$ cat src/rtl/rtc_time_keeper_if.sv
// Control and display bundle for the 1 Hz time-of-day keeper.
// master drives time/alarm controls; slave is the keeper itself.
interface rtc_time_keeper_if;
  logic       run;
  logic       set_valid;
  logic [4:0] set_hr;
  logic [5:0] set_min;
  logic [5:0] set_sec;
  logic       alarm_set;
  logic [4:0] alarm_hr;
  logic [5:0] alarm_min;
  logic       alarm_on;
  logic       snooze;
  logic       stop;
  logic [7:0] hr_bcd;
  logic [7:0] min_bcd;
  logic [7:0] sec_bcd;
  logic       pm;
  logic       tick_min;
  logic       tick_hr;
  logic       ringing;
  logic       set_err;

  modport master (
    output run, set_valid, set_hr, set_min, set_sec, alarm_set, alarm_hr, alarm_min,
           alarm_on, snooze, stop,
    input  hr_bcd, min_bcd, sec_bcd, pm, tick_min, tick_hr, ringing, set_err
  );

  modport slave (
    input  run, set_valid, set_hr, set_min, set_sec, alarm_set, alarm_hr, alarm_min,
           alarm_on, snooze, stop,
    output hr_bcd, min_bcd, sec_bcd, pm, tick_min, tick_hr, ringing, set_err
  );
endinterface

$ cat src/rtl/rtc_time_keeper.sv
// hh:mm:ss time-of-day counter on the 1 Hz tick with load, 12/24 h decode
// and an alarm that rings, snoozes and auto-stops.
module rtc_time_keeper #(
  parameter int unsigned HOUR_MODE  = 24,
  parameter int unsigned RING_SEC   = 60,
  parameter int unsigned SNOOZE_SEC = 300
) (
  input logic              clk_1Hz,
  input logic              rst,
  rtc_time_keeper_if.slave tk_io
);

  localparam logic [1:0] StIdle    = 2'd0;
  localparam logic [1:0] StRinging = 2'd1;
  localparam logic [1:0] StSnooze  = 2'd2;

  localparam logic [7:0] RingLoad = 8'(RING_SEC - 1);
  localparam logic [9:0] SnzLoad  = 10'(SNOOZE_SEC - 1);

  logic [4:0] hr_q, hr_d;
  logic [5:0] min_q, min_d;
  logic [5:0] sec_q, sec_d;
  logic [4:0] alm_hr_q, alm_hr_d;
  logic [5:0] alm_min_q, alm_min_d;
  logic [1:0] st_q, st_d;
  logic [7:0] ring_cnt_q, ring_cnt_d;
  logic [9:0] snz_cnt_q, snz_cnt_d;
  logic       tick_min_q, tick_min_d;
  logic       tick_hr_q, tick_hr_d;
  logic       set_err_q, set_err_d;

  logic set_ok, alm_ok, inc, sec_wrap, min_wrap, match;
  logic [4:0] hr12;

  function automatic logic [7:0] bin2bcd(input logic [5:0] v);
    logic [5:0] tens, units;
    tens  = v / 6'd10;
    units = v - tens * 6'd10;
    return {tens[3:0], units[3:0]};
  endfunction

  always_comb begin
    set_ok = tk_io.set_valid && (tk_io.set_hr <= 5'd23) && (tk_io.set_min <= 6'd59) &&
             (tk_io.set_sec <= 6'd59);
    alm_ok = tk_io.alarm_set && (tk_io.alarm_hr <= 5'd23) && (tk_io.alarm_min <= 6'd59);
    // A rejected load does not block counting.
    inc      = tk_io.run && !set_ok;
    sec_wrap = inc && (sec_q == 6'd59);
    min_wrap = sec_wrap && (min_q == 6'd59);

    hr_d       = hr_q;
    min_d      = min_q;
    sec_d      = sec_q;
    tick_min_d = sec_wrap;
    tick_hr_d  = min_wrap;
    set_err_d  = (tk_io.set_valid && !set_ok) || (tk_io.alarm_set && !alm_ok);

    if (set_ok) begin
      hr_d  = tk_io.set_hr;
      min_d = tk_io.set_min;
      sec_d = tk_io.set_sec;
    end else if (inc) begin
      if (sec_wrap) begin
        sec_d = 6'd0;
        if (min_wrap) begin
          min_d = 6'd0;
          hr_d  = (hr_q == 5'd23) ? 5'd0 : hr_q + 5'd1;
        end else begin
          min_d = min_q + 6'd1;
        end
      end else begin
        sec_d = sec_q + 6'd1;
      end
    end

    alm_hr_d  = alm_ok ? tk_io.alarm_hr : alm_hr_q;
    alm_min_d = alm_ok ? tk_io.alarm_min : alm_min_q;

    match = sec_wrap && (hr_d == alm_hr_q) && (min_d == alm_min_q);

    st_d       = st_q;
    ring_cnt_d = ring_cnt_q;
    snz_cnt_d  = snz_cnt_q;
    unique case (st_q)
      StRinging: begin
        if (tk_io.stop || !tk_io.alarm_on) begin
          st_d = StIdle;
        end else if (tk_io.snooze) begin
          st_d      = StSnooze;
          snz_cnt_d = SnzLoad;
        end else if (ring_cnt_q == 8'd0) begin
          st_d = StIdle;
        end else begin
          ring_cnt_d = ring_cnt_q - 8'd1;
        end
      end
      StSnooze: begin
        if (tk_io.stop || !tk_io.alarm_on) begin
          st_d = StIdle;
        end else if (snz_cnt_q == 10'd0) begin
          st_d       = StRinging;
          ring_cnt_d = RingLoad;
        end else begin
          snz_cnt_d = snz_cnt_q - 10'd1;
        end
      end
      default: begin
        st_d = StIdle;
        if (tk_io.alarm_on && match) begin
          st_d       = StRinging;
          ring_cnt_d = RingLoad;
        end
      end
    endcase
  end

  always_ff @(posedge clk_1Hz or posedge rst) begin
    if (rst) begin
      hr_q       <= 5'd0;
      min_q      <= 6'd0;
      sec_q      <= 6'd0;
      alm_hr_q   <= 5'd0;
      alm_min_q  <= 6'd0;
      st_q       <= StIdle;
      ring_cnt_q <= 8'd0;
      snz_cnt_q  <= 10'd0;
      tick_min_q <= 1'b0;
      tick_hr_q  <= 1'b0;
      set_err_q  <= 1'b0;
    end else begin
      hr_q       <= hr_d;
      min_q      <= min_d;
      sec_q      <= sec_d;
      alm_hr_q   <= alm_hr_d;
      alm_min_q  <= alm_min_d;
      st_q       <= st_d;
      ring_cnt_q <= ring_cnt_d;
      snz_cnt_q  <= snz_cnt_d;
      tick_min_q <= tick_min_d;
      tick_hr_q  <= tick_hr_d;
      set_err_q  <= set_err_d;
    end
  end

  always_comb begin
    hr12 = hr_q;
    if (hr_q == 5'd0) begin
      hr12 = 5'd12;
    end else if (hr_q > 5'd12) begin
      hr12 = hr_q - 5'd12;
    end
    tk_io.sec_bcd = bin2bcd(sec_q);
    tk_io.min_bcd = bin2bcd(min_q);
    if (HOUR_MODE == 12) begin
      tk_io.hr_bcd = bin2bcd({1'b0, hr12});
      tk_io.pm     = (hr_q >= 5'd12);
    end else begin
      tk_io.hr_bcd = bin2bcd({1'b0, hr_q});
      tk_io.pm     = 1'b0;
    end
  end

  assign tk_io.tick_min = tick_min_q;
  assign tk_io.tick_hr  = tick_hr_q;
  assign tk_io.ringing  = (st_q == StRinging);
  assign tk_io.set_err  = set_err_q;

endmodule

$ cat src/flat_wrapper.sv
// flat-port wrapper written by rule: the top's interface ports become plain ports
module rtc_time_keeper_flat 
#(
  parameter int unsigned HOUR_MODE  = 24,
  parameter int unsigned RING_SEC   = 60,
  parameter int unsigned SNOOZE_SEC = 300
)
  (clk_1Hz, rst, tk_io_run, tk_io_set_valid, tk_io_set_hr, tk_io_set_min, tk_io_set_sec, tk_io_alarm_set, tk_io_alarm_hr, tk_io_alarm_min, tk_io_alarm_on, tk_io_snooze, tk_io_stop, tk_io_hr_bcd, tk_io_min_bcd, tk_io_sec_bcd, tk_io_pm, tk_io_tick_min, tk_io_tick_hr, tk_io_ringing, tk_io_set_err);
  rtc_time_keeper_if tk_io_i ();
  input logic clk_1Hz;
  input logic rst;
  input wire logic [$bits(tk_io_i.run)-1:0] tk_io_run;
  input wire logic [$bits(tk_io_i.set_valid)-1:0] tk_io_set_valid;
  input wire logic [$bits(tk_io_i.set_hr)-1:0] tk_io_set_hr;
  input wire logic [$bits(tk_io_i.set_min)-1:0] tk_io_set_min;
  input wire logic [$bits(tk_io_i.set_sec)-1:0] tk_io_set_sec;
  input wire logic [$bits(tk_io_i.alarm_set)-1:0] tk_io_alarm_set;
  input wire logic [$bits(tk_io_i.alarm_hr)-1:0] tk_io_alarm_hr;
  input wire logic [$bits(tk_io_i.alarm_min)-1:0] tk_io_alarm_min;
  input wire logic [$bits(tk_io_i.alarm_on)-1:0] tk_io_alarm_on;
  input wire logic [$bits(tk_io_i.snooze)-1:0] tk_io_snooze;
  input wire logic [$bits(tk_io_i.stop)-1:0] tk_io_stop;
  output wire logic [$bits(tk_io_i.hr_bcd)-1:0] tk_io_hr_bcd;
  output wire logic [$bits(tk_io_i.min_bcd)-1:0] tk_io_min_bcd;
  output wire logic [$bits(tk_io_i.sec_bcd)-1:0] tk_io_sec_bcd;
  output wire logic [$bits(tk_io_i.pm)-1:0] tk_io_pm;
  output wire logic [$bits(tk_io_i.tick_min)-1:0] tk_io_tick_min;
  output wire logic [$bits(tk_io_i.tick_hr)-1:0] tk_io_tick_hr;
  output wire logic [$bits(tk_io_i.ringing)-1:0] tk_io_ringing;
  output wire logic [$bits(tk_io_i.set_err)-1:0] tk_io_set_err;
  assign tk_io_i.run = tk_io_run;
  assign tk_io_i.set_valid = tk_io_set_valid;
  assign tk_io_i.set_hr = tk_io_set_hr;
  assign tk_io_i.set_min = tk_io_set_min;
  assign tk_io_i.set_sec = tk_io_set_sec;
  assign tk_io_i.alarm_set = tk_io_alarm_set;
  assign tk_io_i.alarm_hr = tk_io_alarm_hr;
  assign tk_io_i.alarm_min = tk_io_alarm_min;
  assign tk_io_i.alarm_on = tk_io_alarm_on;
  assign tk_io_i.snooze = tk_io_snooze;
  assign tk_io_i.stop = tk_io_stop;
  assign tk_io_hr_bcd = tk_io_i.hr_bcd;
  assign tk_io_min_bcd = tk_io_i.min_bcd;
  assign tk_io_sec_bcd = tk_io_i.sec_bcd;
  assign tk_io_pm = tk_io_i.pm;
  assign tk_io_tick_min = tk_io_i.tick_min;
  assign tk_io_tick_hr = tk_io_i.tick_hr;
  assign tk_io_ringing = tk_io_i.ringing;
  assign tk_io_set_err = tk_io_i.set_err;
  rtc_time_keeper #(.HOUR_MODE(HOUR_MODE), .RING_SEC(RING_SEC), .SNOOZE_SEC(SNOOZE_SEC)) u_core (.clk_1Hz(clk_1Hz), .rst(rst), .tk_io(tk_io_i));
endmodule
$ cat config.mk
export PLATFORM = ihp-sg13g2
export DESIGN_NAME = rtc_time_keeper_flat
export DESIGN_NICKNAME = d
export VERILOG_FILES = /design/src/rtl/rtc_time_keeper_if.sv /design/src/rtl/rtc_time_keeper.sv /design/src/flat_wrapper.sv
export SDC_FILE = /design/constraint.sdc
export NUM_CORES = 1
export LEC_CHECK = 0
export BUFFER_PORTS_ARGS = -buffer_cell sg13g2_buf_4
export CAP_MARGIN = 20
export CELL_PAD_IN_SITES_DETAIL_PLACEMENT = 0
export CELL_PAD_IN_SITES_GLOBAL_PLACEMENT = 1
export CORE_ASPECT_RATIO = 0.7
export CORE_MARGIN = 35
export CORE_UTILIZATION = 46
export CTS_BUF_LIST = sg13g2_buf_4
export DETAILED_ROUTE_END_ITERATION = 7
export GPL_TIMING_DRIVEN = 1
export HOLD_SLACK_MARGIN = 0.1
export PLACE_DENSITY = 0.85
export SETUP_SLACK_MARGIN = 0.1
export SLEW_MARGIN = 10
export SYNTH_ARGS = -nofsm -noshare
export SYNTH_HDL_FRONTEND = slang
export SYNTH_SLANG_ARGS = --single-unit
$ cat constraint.sdc
create_clock -name clk_1Hz -period 2.5 [get_ports clk_1Hz]
set_input_delay 0.25 -clock clk_1Hz [delete_from_list [all_inputs] [get_ports clk_1Hz]]
set_output_delay 0.25 -clock clk_1Hz [all_outputs]
set_load 0.05 [all_outputs]
==> results.md, run 1 <==
STA:
- Setup repair after global routing left no endpoint under its margin.
- The number of slew-limit violations in the final report is 0.
- The number of max-fanout violations in the final report is 0.
- The total setup violations reported at the end of the flow is 0.
- Summed over all failing endpoints, the final setup total negative slack is 0 ns.
- The headroom to the max-slew limit is 82.67%.
- For the final database, setup skew stands at 0.01136 ns.
- After layout, the worst path uses 86.82% of the clock period.
- The slew at the pin with the worst max-slew slack is 0.4345 ns.
- The worst path in the final design needs a cycle of 2.171 ns, including I/O delays and setup.
- The final number of hold-violating endpoints is 0.
- Derived from the worst setup path, the maximum achievable clock frequency is 0.4607 GHz.

Floorplanning:
- Pin placement for this block handled 65 I/O pins.
- The area of the die is 36270 um^2.
- The row count is 25.
- The width of the chip is 213.1 um.
- The die outline height is 170.2 um.
- The flow inserted 0 tap cells.
- In this run the standard cell core region covers 13520 um^2.
- The initial core utilization is 48.79%.

Layout:
- The most common cell after layout, fill and taps aside is sg13g2_buf_4.
- The count of cells in the finished layout, fillers not included, comes to 546.
- The antenna cell count is 0.
- The post-route netlist has 13.74% of its cells at a drive strength greater than 1.
- The number of nets in the layout is 579.
- The area growth from synthesis to final layout is 13.40%.
- Leaving out fill and tap cells, the most frequent cells in the layout are 68 x sg13g2_buf_4, 55 x sg13g2_o21ai_1, 53 x sg13g2_nand2_1, 51 x sg13g2_dfrbpq_1, 40 x sg13g2_buf_1.

Worst setup path:
- On the worst path, the slowest cell contributes a delay of 0.28 ns.
- The number of buffers and inverters on the critical path is 2.
- Traced cell by cell, the critical path runs through nand3b_1 -> or3_1 -> buf_1 -> nor4_1 -> mux2_1 -> nand4_1 -> a221oi_1 -> a21o_2 -> buf_1 -> a21oi_1 -> a21o_1.
- The worst setup path is captured at a flip-flop.
- The cell repeated most along the worst path is sg13g2_buf_1.
- The internal reg-to-reg setup slack is 0.33 ns.
- The worst setup path is launched from a flip-flop.
- The highest-delay cell along the critical path is sg13g2_or3_1.
- For the worst setup path, the data required time is 2.63 ns.
- The cell depth of the worst flop-to-flop path is 11.
- The critical path is of the flip-flop to flip-flop type.
- Among cell families on the critical path, the largest total delay comes from simple AND/OR/NAND/NOR gates.
- In this run the worst path has a maximum fanout of 7.
- The terminus of the critical flop-to-flop path is u_core.ring_cnt_q[6].
- For the worst setup path, the data arrival time is 2.30 ns.
- The beginning of the worst register-to-register path is u_core.sec_q[3].

Drt:
- The per-cell via count in the routed design is 6.152.
- The highest layer touched by signal routing is Metal4.
- Wire segments on Metal3 add up to 7557 um in the final route.
- In the routed design, unresolved DRC markers number 0.
- The remaining antenna violation count after routing is 0.
- The detailed router put a total of 6618 um of wire on Metal2.
- The first-pass iteration count of the detailed router is 4.
- The detailed router finished its first iteration with 127 violations.
- In the detailed route, the total length drawn on Metal4 is 234 um.
- The overall routed net length is 14410 um.
- After detailed routing, the average wire length per cell comes to 26.39 um.
- The via count is 3359.

CTS:
- Post-CTS timing repair inserted 0 buffers for setup.
- The post-CTS resize count is 0.
- The number of clock buffers added by TritonCTS is 9.
- The insertion delay of the later-clocked pin in the worst-skew pair is 0.24 ns.
- For this design, the sink count on the clock tree is 51.
- The CTS tree is built.
- The number of buffers added to fix hold violations after cts is 0.
- The deepest level of the CTS H-tree is 3.
- Counting along the longest clock path gives a buffer depth of 2.
- In this run the clock root is driven by a sg13g2_buf_4.
- The clock-pin slew on the worst setup and hold paths is 0.05 ns.

Place:
- The wire-length estimate of the detail-placed layout is 11990 um.
- Input and output buffers added on the ports amount to 59.
- The congestion estimate from routability-driven global placement came to 0.5270.
- Including well taps, the total number of placed cells is 532.

Synth:
- In this run the cell area of the synthesized design comes to 6595 um^2.
- For this run, the number of Yosys warnings is 1.
- After synthesis, the mean cell area works out to 13.88 um^2.
- Summing the sequential cell areas from Yosys gives 37.89% of the chip area.
- The post-synthesis mux area share is 4.402%.
- The post-synthesis cell type count is 33.
- The synthesized netlist devotes 26.88% of its cell area to simple gates.
- By area, the combinational part of the netlist is dominated by simple AND/OR/NAND/NOR gates.
- The instance count of the mapped netlist is 475.
- The synthesized netlist devotes 3.962% of its cell area to XOR and XNOR gates.
- The synthesized netlist devotes 17.30% of its cell area to compound gates.
- After synthesis the netlist holds a flip-flop and latch count of 51.

Power:
- The standby leakage power is 0.4121 uW.
- The power density of the placed cells is 308.4 nW/um^2.
- The worst-case IR drop observed on VDD is 4.318 mV.

Global routing:
- The via count of the first global-routing pass is 3517.
- The overall routing resource usage is 5.296%.
- After global routing the overflow that remains totals 0.
- The number of antenna violations at the first check in global routing is 0.
- Entering global routing, the biggest net connects 9 pins.
- The first-pass GRT wire length is 22310 um.

Worst hold path:
- The destination of the worst hold path is u_core.sec_q[1].
- The worst hold path begins at tk_io_set_sec[1].
- The type of the worst min-delay path is input pin to flip-flop.
- The worst hold path was traced through 3 stages.

Flow run:
- The tool flagged a number of max-cap violations equal to 0.

Status:
- The flow ran to the end, and the final reports show no timing, DRC or antenna violations.
-- worst max-delay path by stage --
stage | startpoint | end | slack [ns] | depth (start not counted)
after global routing | u_core.sec_q[3] | u_core.ring_cnt_q[2] | 0.14 | 10
after floorplan | u_core.min_q[3] | tk_io_min_bcd[1] | 0.58 | 6
after global placement | tk_io_run | u_core.ring_cnt_q[6] | 0.36 | 12
after CTS | u_core.sec_q[3] | u_core.ring_cnt_q[6] | 0.35 | 11
after detailed placement | tk_io_run | u_core.ring_cnt_q[6] | 0.33 | 12
final | u_core.sec_q[3] | u_core.ring_cnt_q[6] | 0.33 | 11
-- metrics by stage --
| stage | power, uW | worst slack (ns) | hold WS (ns) | util [%] | instance area (um^2) |
|---|---|---|---|---|---|
| floorplan | 1773 | 0.5797 | 0.2521 | - | 6624 |
| global placement | 1995 | 0.3565 | 0.2626 | 54.16 | 7321 |
| detailed placement | 2006 | 0.3276 | 0.2657 | 54.16 | 7321 |
| CTS | 2323 | 0.3455 | 0.1523 | 55.33 | 7479 |
| global route | 2419 | 0.1373 | 0.1373 | 55.33 | 7479 |
| finish | 2307 | 0.3295 | 0.1684 | 55.33 | 7479 |
-- registers in the layout, indices dropped and copies added, names as in the netlist --
name and count:
u_core.tk_io.set_err 1, u_core.hr_q 5, u_core.alm_hr_q 5, u_core.sec_q 6
u_core.ring_cnt_q 8, u_core.alm_min_q 6, u_core.tk_io.tick_min 1, u_core.snz_cnt_q 10
u_core.min_q 6, u_core.tk_io.tick_hr 1, u_core.st_q 2
-- metal layers --
metal	vias up	GRT usage, %
Metal1	1797	-
Metal2	1513	11.03
Metal3	49	10.19
Metal4	0	0
Metal5	-	0
-- logic make-up after synthesis --
logic type,Yosys count
AND/OR/NAND/NOR,196
AO/OA/AOI/OAI,115
buffers and inverters,78
flip-flops,51
XOR/XNOR,18
multiplexers,16
other,1
-- cell type report --
| cell class | instances | area [um^2] |
|---|---|---|
| tie | 5 | 36.29 |
| multi-input combinational | 345 | 3466 |
| clock inverter | 5 | 27.22 |
| timing repair buffer | 99 | 1147 |
| sequential | 51 | 2498 |
| fill | 789 | 6038 |
| inverter | 32 | 174.2 |
| clock buffer | 9 | 130.6 |
-- synth_stat cells (all sizes together) --
cell type   n  share of area, %
a21oi      28               3.9
nand4      14               2.3
or4         3              0.66
xnor2      10               2.2
and2        9               1.2
nor3       12               1.7
or3         4              0.77
a221oi      6               1.3
dfrbpq     51                38
nand3b      4              0.77
a22oi      17               2.8
nand3       9               1.2
inv        32               2.6
a21o        9               1.8
nand2      53               5.8
nor2b      17               2.4
mux2       16               4.4
and4        2              0.44
nor2       36               4.0
or2         8               1.1
xor2        8               1.8
nor4       12               2.6
buf        46               6.8
o21ai      55               7.6
tielo       1              0.11
nand2b     13               1.9
-- power by group --
part | total (uW) | switching (uW) | internal [uW]
Clock | 318 | 179 | 139
Combinational | 749 | 457 | 292
Sequential | 1240 | 64.9 | 1170
Total | 2310 | 701 | 1610
-- worst reg2reg max path: stages (launching register included) --
cell             delay, ns
sg13g2_dfrbpq_1       0.25
sg13g2_nand3b_1       0.23
sg13g2_or3_1          0.28
sg13g2_buf_1          0.17
sg13g2_nor4_1         0.18
sg13g2_mux2_1         0.15
sg13g2_nand4_1        0.13
sg13g2_a221oi_1       0.17
sg13g2_a21o_2         0.16
sg13g2_buf_1          0.14
sg13g2_a21oi_1        0.09
sg13g2_a21o_1         0.11
(Power assumes the default switching activity.)
==> run 2, diff against run 1 <==
--- a/config.mk
+++ b/config.mk
@@ -5,18 +5,19 @@
 export SDC_FILE = /design/constraint.sdc
 export NUM_CORES = 1
 export LEC_CHECK = 0
+export ABC_AREA = 1
 export BUFFER_PORTS_ARGS = -buffer_cell sg13g2_buf_4
 export CAP_MARGIN = 20
 export CELL_PAD_IN_SITES_DETAIL_PLACEMENT = 0
 export CELL_PAD_IN_SITES_GLOBAL_PLACEMENT = 1
 export CORE_ASPECT_RATIO = 0.7
 export CORE_MARGIN = 35
-export CORE_UTILIZATION = 46
+export CORE_UTILIZATION = 44
 export CTS_BUF_LIST = sg13g2_buf_4
 export DETAILED_ROUTE_END_ITERATION = 7
 export GPL_TIMING_DRIVEN = 1
 export HOLD_SLACK_MARGIN = 0.1
-export PLACE_DENSITY = 0.85
+export PLACE_DENSITY = 0.84
 export SETUP_SLACK_MARGIN = 0.1
 export SLEW_MARGIN = 10
 export SYNTH_ARGS = -nofsm -noshare
==> results.md, run 2 <==
Status:
- The flow ran to the end, and the final reports show no timing, DRC or antenna violations.

Worst setup path:
- Of all nets on the critical path, the largest fanout is 5.
- The critical path arrival is 1.85 ns.
- The sort of element at the end of the critical path is an output pin.
- STA classifies the critical path startpoint as a flip-flop.
- The worst setup path is of the flip-flop to output pin kind.
- The data required time of the critical path is 2.25 ns.

Floorplanning:
- The initial core utilization is 47.18%.
- The number of top-level pins is 65.
- The die covers 34840 um^2.
- The die is 167.0 um tall.
- The floorplan step defined a core boundary enclosing 12540 um^2.
- Across the placement rows, the number of tap cells is 0.
- The row count is 24.
- The width of the chip is 208.6 um.

Drt:
- The via count is 2949.
- The remaining antenna violation count after routing is 0.
- The detailed router's first-iteration violation count is 106.
- The detailed-routed wire length on Metal3 is 6118 um.
- The Metal4 routed wirelength is 69 um.
- Summed over all layers, the routed wires come to 12390 um.
- The wire length per cell is 23.15 um.
- The Metal2 wire length is 6198 um.
- The per-cell via count in the routed design is 5.512.
- The number of remaining DRC errors is 0.
- Routed signal wires occupy layers up through Metal4.
- The first detailed-routing pass took 4 iterations.

STA:
- Summed over all failing endpoints, the final setup total negative slack is 0 ns.
- The minimum clock period is 2.100 ns.
- Measured against its own limit, the worst slew margin works out to 90.33%.
- The worst hold margin is 0.1757 ns.
- The final number of hold-violating endpoints came to 0.
- Setup repair after global routing left no endpoint under its margin.
- The slew at the pin with the worst max-slew slack is 0.2425 ns.
- The number of max-fanout violations in the final report is 0.
- On the final layout, the worst clock skew is 0.004083 ns.
- The upper clock frequency limit is 0.4762 GHz.
- The total setup violations reported at the end of the flow is 0.
- The ratio of final minimum period to clock period is 84.00%.
- The number of slew-limit violations in the final report is 0.

CTS:
- After clock tree synthesis, the clock-pin slew on the worst setup and hold paths is 0.05 ns.
- Counting the buffers created by CTS gives 9.
- The number of buffers inserted to repair setup after CTS is 0.
- The number of sinks driven by the clock tree is 51.
- The deepest level of the CTS H-tree is 3.
- The root buffer cell is sg13g2_buf_4.
- The post-CTS resize count is 0.
- The number of buffers added to fix hold violations after cts is 0.
- The later pin in the worst-skew pair is clocked with a latency of 0.23 ns.
- The CTS tree is built.
- The buffer levels on the longest clock path is 2.

Power:
- The standby leakage power is 0.3816 uW.
- IR analysis of the VDD net gives a maximum drop of 3.181 mV.
- After layout, the design draws a total of 2395 uW.
- The power density of the placed cells is 345.4 nW/um^2.

Layout:
- In the final design database the tool counted 568 nets.
- The number of flip-flops in the largest register is 10.
- At the end of the flow the core is filled with cells to 55.28%.
- Cells with a size suffix above 1 make up 20.75% of the layout.
- The library cells used most frequently in the layout, excluding fill and tap cells, are 104 x sg13g2_nand2_1, 68 x sg13g2_buf_4, 66 x sg13g2_inv_1, 51 x sg13g2_dfrbpq_1, 37 x sg13g2_o21ai_1.
- The antenna cell count is 0.
- More flip-flops sit in one register than any other, and that register is u_core.snz_cnt_q.
- The largest registers in the layout are u_core.snz_cnt_q (10), u_core.ring_cnt_q (8).
- The most common cell after layout, fill and taps aside is sg13g2_nand2_1.
- The total of fill cells in the finished design is 743.
- The post-layout instance area is 6933 um^2.
- The area growth from synthesis to layout is 17.17%.

Global routing:
- The global-route congestion overflow total is 0.
- The number of antenna violations at the first check in global routing is 0.
- For this run, the total global-route usage over all layers was measured as 4.844%.
- Entering global routing, the biggest net connects 9 pins.
- The first-pass GRT wire length is 19650 um.
- The via count of the first global-routing pass came to 3166.

Synth:
- Yosys attributes the largest share of cell area to sg13g2_dfrbpq_1 42%, sg13g2_nand2_1 13%, sg13g2_o21ai_1 5.7%, sg13g2_inv_1 5.6%, sg13g2_nand3_1 5.4%.
- The synthesized design devotes to its leading area cell type 42.23% of total area.
- The synthesized-area fraction occupied by ao, oa, aoi and oai cells is 11.41%.
- Counting instances in the post-synthesis netlist gives the leading cell types as 104 x sg13g2_nand2_1, 61 x sg13g2_inv_1, 51 x sg13g2_dfrbpq_1, 37 x sg13g2_o21ai_1, 35 x sg13g2_nand3_1.
- For this run, the number of Yosys warnings is 1.
- The mapped netlist covers 5917 um^2.
- sg13g2_nand2_1 is the most common cell in the netlist.
- The xor and xnor fraction of the mapped netlist area is 2.208%.
- The number of synthesized register bits is 51.
- The instance count of the mapped netlist is 456.
- The post-synthesis mux area share is 0.9200%.
- sg13g2_dfrbpq_1 takes more of the synthesized area than any other cell.
- The share of the yosys chip area belonging to registers is 42.23%.
- The combinational family with the most area after synthesis is simple AND/OR/NAND/NOR gates.
- The post-synthesis share of cell area spent on and, or, nand and nor gates is 34.50%.
- The leading register cell type out of synthesis is sg13g2_dfrbpq_1.
- The post-synthesis cell type count is 31.
- The synthesized area per cell is 12.98 um^2.

Flow run:
- Across the run, the number of max-cap violations was 0.

Place:
- The final RePlAce weighted congestion is 0.5121.
- The number of port buffers is 59.
- The placement-stage cell area is 6775 um^2.
- The placed wire-length estimate is 10460 um.

Worst hold path:
- The min-delay analysis places its worst path in the category input pin to flip-flop.
[run 2: changes by cell type in the layout (fill, tap and decap cells not counted), moves of 18 or more]
cell	delta
sg13g2_nand2_1	+51
sg13g2_inv_1	+29
sg13g2_nand3_1	+26
sg13g2_buf_1	-24
sg13g2_nand2_2	+23
sg13g2_o21ai_1	-18
[run 2: layout make-up]
| cell class | instances | area (um^2) | share of cell area (%) |
|---|---|---|---|
| tie cells | 5 | 36.29 | 0.5234 |
| clock inverters | 5 | 27.22 | 0.3926 |
| flip-flops and latches | 51 | 2498 | 36.04 |
| multi-input cells | 325 | 2901 | 41.85 |
| repair buffers | 76 | 981.6 | 14.16 |
| clock buffers | 9 | 130.6 | 1.884 |
| inverters | 64 | 357.4 | 5.156 |
[run 2: cells by family after synthesis]
| family | after synthesis |
|---|---|
| multiplexers | 3 |
| flip-flops | 51 |
| other | 1 |
| AND/OR/NAND/NOR | 240 |
| XOR/XNOR | 9 |
| buffers and inverters | 79 |
| AO/OA/AOI/OAI | 73 |
[run 2: layer usage]
| layer | up-vias | GRT usage (%) |
|---|---|---|
| Metal1 | 1638 | - |
| Metal2 | 1290 | 10.89 |
| Metal3 | 21 | 8.652 |
| Metal4 | 0 | 0 |
| Metal5 | - | 0 |
[run 2: power breakdown]
part | switching (uW) | internal [uW]
sequential | 53.8 | 1190
combinational | 523 | 299
clock | 186 | 139
[run 2: critical path, cell delays in order (launching register included)]
cell and delay, ns:
sg13g2_dfrbpq_1 0.23, sg13g2_nand2_2 0.07, sg13g2_inv_1 0.04, sg13g2_o21ai_1 0.15, sg13g2_inv_1 0.11, sg13g2_nand2_1 0.07
sg13g2_a21oi_1 0.10, sg13g2_nand2b_1 0.15, sg13g2_o21ai_1 0.11, sg13g2_nand3_1 0.20, sg13g2_nand2_1 0.10, sg13g2_nand2b_1 0.07
sg13g2_a21oi_1 0.08, sg13g2_buf_4 0.14
[run 2: path summary, 6_finish.rpt]
check	from	to	slack (ns)	cells past startpoint
worst max-delay path	u_core.sec_q[4]	tk_io_sec_bcd[3]	0.40	13
worst min-delay path	tk_io_alarm_hr[2]	u_core.alm_hr_q[2]	0.18	3
worst max register to register	u_core.sec_q[4]	u_core.ring_cnt_q[3]	0.52	17
worst min register to register	u_core.snz_cnt_q[9]	u_core.snz_cnt_q[9]	0.29	1
max in group asynchronous	rst	u_core.tk_io.tick_min	1.52	5
min in group asynchronous	rst	u_core.snz_cnt_q[6]	0.34	2
[run 2: stage by stage]
| step | cells | worst slack [ns] |
|---|---|---|
| CTS | 535 | 0.4029 |
| finish | 535 | 0.3999 |
| floorplan | 460 | 0.3685 |
| global placement | 521 | 0.4460 |
| global route | 535 | 0.2028 |
| detailed placement | 521 | 0.2991 |
==> run 3, diff against run 2 <==
==> constraint.sdc (replaced) <==
create_clock -name clk_1Hz -period 2.14 [get_ports clk_1Hz]
set_input_delay 0.214 -clock clk_1Hz [delete_from_list [all_inputs] [get_ports clk_1Hz]]
set_output_delay 0.214 -clock clk_1Hz [all_outputs]
set_load 0.05 [all_outputs]
==> results.md, run 3 (synthesis results as in run 2) <==
STA:
- Setup repair after global routing left no endpoint under its margin.
- The worst path setup slack after routing is 0.1983 ns.
- The total setup violations reported at the end of the flow is 0.
- In the finished design, the share of the clock period the worst path needs comes to 90.74%.
- The headroom to the max-slew limit is 90.74%.
- At the pin with the least slew margin, the transition time is 0.2321 ns.
- The final number of hold-violating endpoints is 0.
- The upper clock frequency limit is 0.5150 GHz.
- The final worst clock skew is 0.006605 ns.
- The number of max-fanout violations in the final report came to 0.
- The setup TNS after final layout is 0 ns.
- The worst path in the final design needs a cycle of 1.942 ns, including I/O delays and setup.
- The worst hold margin is 0.1297 ns.
- The number of slew-limit violations in the final report was 0.

Layout:
- In the layout the commonest cells are 104 x sg13g2_nand2_1, 68 x sg13g2_buf_4, 65 x sg13g2_inv_1, 47 x sg13g2_dfrbpq_1, 37 x sg13g2_o21ai_1.
- The number of antenna diodes in the final layout is 0.
- The total of fill cells in the finished design is 737.
- Of the cells placed in the final design, the portion with a size suffix greater than 1 is 22.16%.
- The area growth from synthesis to final layout is 19.29%.
- The most common cell after layout, fill and taps aside is sg13g2_nand2_1.
- The top register by number of flip-flops is u_core.snz_cnt_q.
- The largest registers in the layout are u_core.snz_cnt_q (10), u_core.ring_cnt_q (8).
- The number of flip-flops in the largest register is 10.
- The number of nets in the layout is 579.

Worst setup path:
- The worst setup path is launched from a flip-flop.
- The critical path goes through nand2_2 -> inv_1 -> o21ai_1 -> inv_2 -> nand2_1 -> a21oi_1 -> nand2b_2 -> o21ai_1 -> nand3_1 -> buf_1 -> buf_1 -> xnor2_1 -> buf_4.
- Data on the critical path arrives at its endpoint at 1.73 ns.
- At the worst endpoint, the required time is 1.93 ns.
- Grouping stages by cell kind, the critical path spends the most delay in buffers and inverters.
- The beginning of the worst register-to-register path is u_core.sec_q[4].
- The number of buffers and inverters on the critical path is 5.
- The sort of element at the end of the critical path is an output pin.
- The terminus of the critical flop-to-flop path is u_core.ring_cnt_q[5].
- The critical path's largest stage delay is 0.21 ns.
- Of all nets on the critical path, the largest fanout is 5.
- The category of the most critical setup path is flip-flop to output pin.
- Across all register-to-register paths, the minimum setup slack is 0.28 ns.
- The largest individual stage delay along the critical path comes from the cell sg13g2_dfrbpq_2.
- The number of cells on the worst reg-to-reg path is 19.

CTS:
- The H-tree generated during clock tree synthesis spans 3 levels.
- The CTS tree is built.
- The number of sinks driven by the clock tree is 51.
- After clock tree synthesis, the clock-pin slew on the worst setup and hold paths is 0.05 ns.
- The insertion delay of the later-clocked pin in the worst-skew pair is 0.24 ns.
- The clock passes through at most 2 buffers.
- The root buffer cell is sg13g2_buf_4.
- In this run, CTS created clock tree buffers numbering 9.

Power:
- Summed over all nets, the switching power comes to 917.2 uW.
- The design draws 2863 uW.
- The maximum resistive drop on vdd is 4.143 mV.
- The combinational cell fraction of total power is 35.6%.
- In this run, flip-flops and latches consume 51.1% of the power.
- The clock network is responsible for 13.3% of the overall power.
- Net switching is 32.04% of the power.
- Dividing total power by cell area gives a power density of 405.6 nW/um^2.
- The standby leakage power is 0.3774 uW.
- The internal power of the cells totals 1945 uW.

Floorplanning:
- The number of tap cells added at floorplan is 0.
- The width of the chip is 208.6 um.
- The initial core utilization is 47.18%.
- The initialized floorplan defines 24 standard-cell rows.
- 65 I/O pins were placed.
- Measured along the y axis, the die boundary spans 167.0 um.
- The die covers 34840 um^2.
- The floorplan step defined a core boundary enclosing 12540 um^2.

Drt:
- Summed over all nets, wire length on Metal3 after detailed routing comes to 5971 um.
- The Metal2 wire length is 6356 um.
- The Metal4 routed wirelength is 150 um.
- The top routing layer in use is Metal4.
- The overall routed net length is 12480 um.
- The per-cell via count in the routed design is 5.509.
- The count of nets left with antenna violations once routing finished came out at 0.
- The pre-antenna-repair detailed-routing pass consisted of 4 iterations.
- The via count is 3008.
- For this run, design rule violations remaining after detail routing come to 0.
- The wire length per cell is 22.85 um.
- The detailed router finished its first iteration with 105 violations.

Place:
- Before CTS, the worst setup slack after placement is 0.1553 ns.
- The number of port buffers is 59.
- The congestion estimate from routability-driven global placement came to 0.5052.
- The HPWL after detailed placement is 10390 um.

Worst hold path:
- The worst hold path terminates at u_core.alm_hr_q[4].
- The source of the worst hold timing path is tk_io_alarm_hr[4].
- The type of the worst min-delay path is input pin to flip-flop.
- The worst hold path was traced through 3 stages.

Global routing:
- The global-route congestion overflow total is 0.
- The via count of the first global-routing pass came to 3071.
- Entering global routing, the biggest net connects 9 pins.
- Global routing used 4.822% of the available tracks across all layers.
- The number of antenna violations at the first check in global routing was 0.
- The first global-routing pass estimated 19200 um of wire.

Flow run:
- The number of max-cap violations is 0.

Status:
- The run finished with clean final reports.
[run 3: cell count changes in the layout (fill, tap and decap cells not counted), sizes merged]
cell	before	now
buf	85	96
[run 3: worst min-delay path: stages]
cell	delay (ns)
sg13g2_buf_4	0.06
sg13g2_nand2_1	0.04
sg13g2_o21ai_1	0.04
[run 3: worst max path at each step]
stage | from | end | slack [ns] | cells after the start
after floorplan | u_core.min_q[4] | tk_io_min_bcd[2] | 0.12 | 10
after global placement | tk_io_set_hr[3] | u_core.ring_cnt_q[3] | 0.22 | 17
after detailed placement | tk_io_set_hr[3] | u_core.ring_cnt_q[4] | 0.16 | 16
after CTS | u_core.sec_q[4] | tk_io_sec_bcd[3] | 0.14 | 13
after global routing | u_core.sec_q[4] | tk_io_sec_bcd[3] | 0.07 | 13
final | u_core.sec_q[4] | tk_io_sec_bcd[1] | 0.20 | 13
[run 3: final cells by class]
class                      instances  area (um^2)  area share [%]
clock inverter                     5        27.22          0.3856
multi-input combinational        325         2921           41.39
inverter                          64        359.3           5.090
sequential                        51         2506           35.50
tie                                5        36.29          0.5141
clock buffer                       9        130.6           1.851
timing repair buffer              87         1078           15.27
[run 3: stage by stage]
step / util [%] / cell area [um^2] / instances
floorplan: - / 5951 / 460
global placement: 54.05 / 6779 / 521
detailed placement: 54.05 / 6779 / 521
CTS: 55.37 / 6944 / 536
global route: 56.28 / 7058 / 546
finish: 56.28 / 7058 / 546
[run 3: power by group through the flow]
stage                     combinational (uW)  sequential (uW)  clock [uW]
after floorplan                          648             1460           0
after global placement                   973             1470           0
after detailed placement                 988             1470           0
after CTS                                997             1460         392
after global routing                    1110             1470         427
final                                   1020             1460         381
[run 3: what timing repair did]
item                                    in CTS  in global routing
pin swaps                                    1                  7
endpoints found under the setup margin       1                 14
setup buffers                                1                 10
hold buffers                                 0                  0
resized for setup                            0                 12
[run 3: routing by layer]
| metal | vias to the layer above | track usage, % |
|---|---|---|
| Metal1 | 1660 | - |
| Metal2 | 1314 | 11.05 |
| Metal3 | 34 | 8.442 |
| Metal4 | 0 | 0 |
| Metal5 | - | 0 |
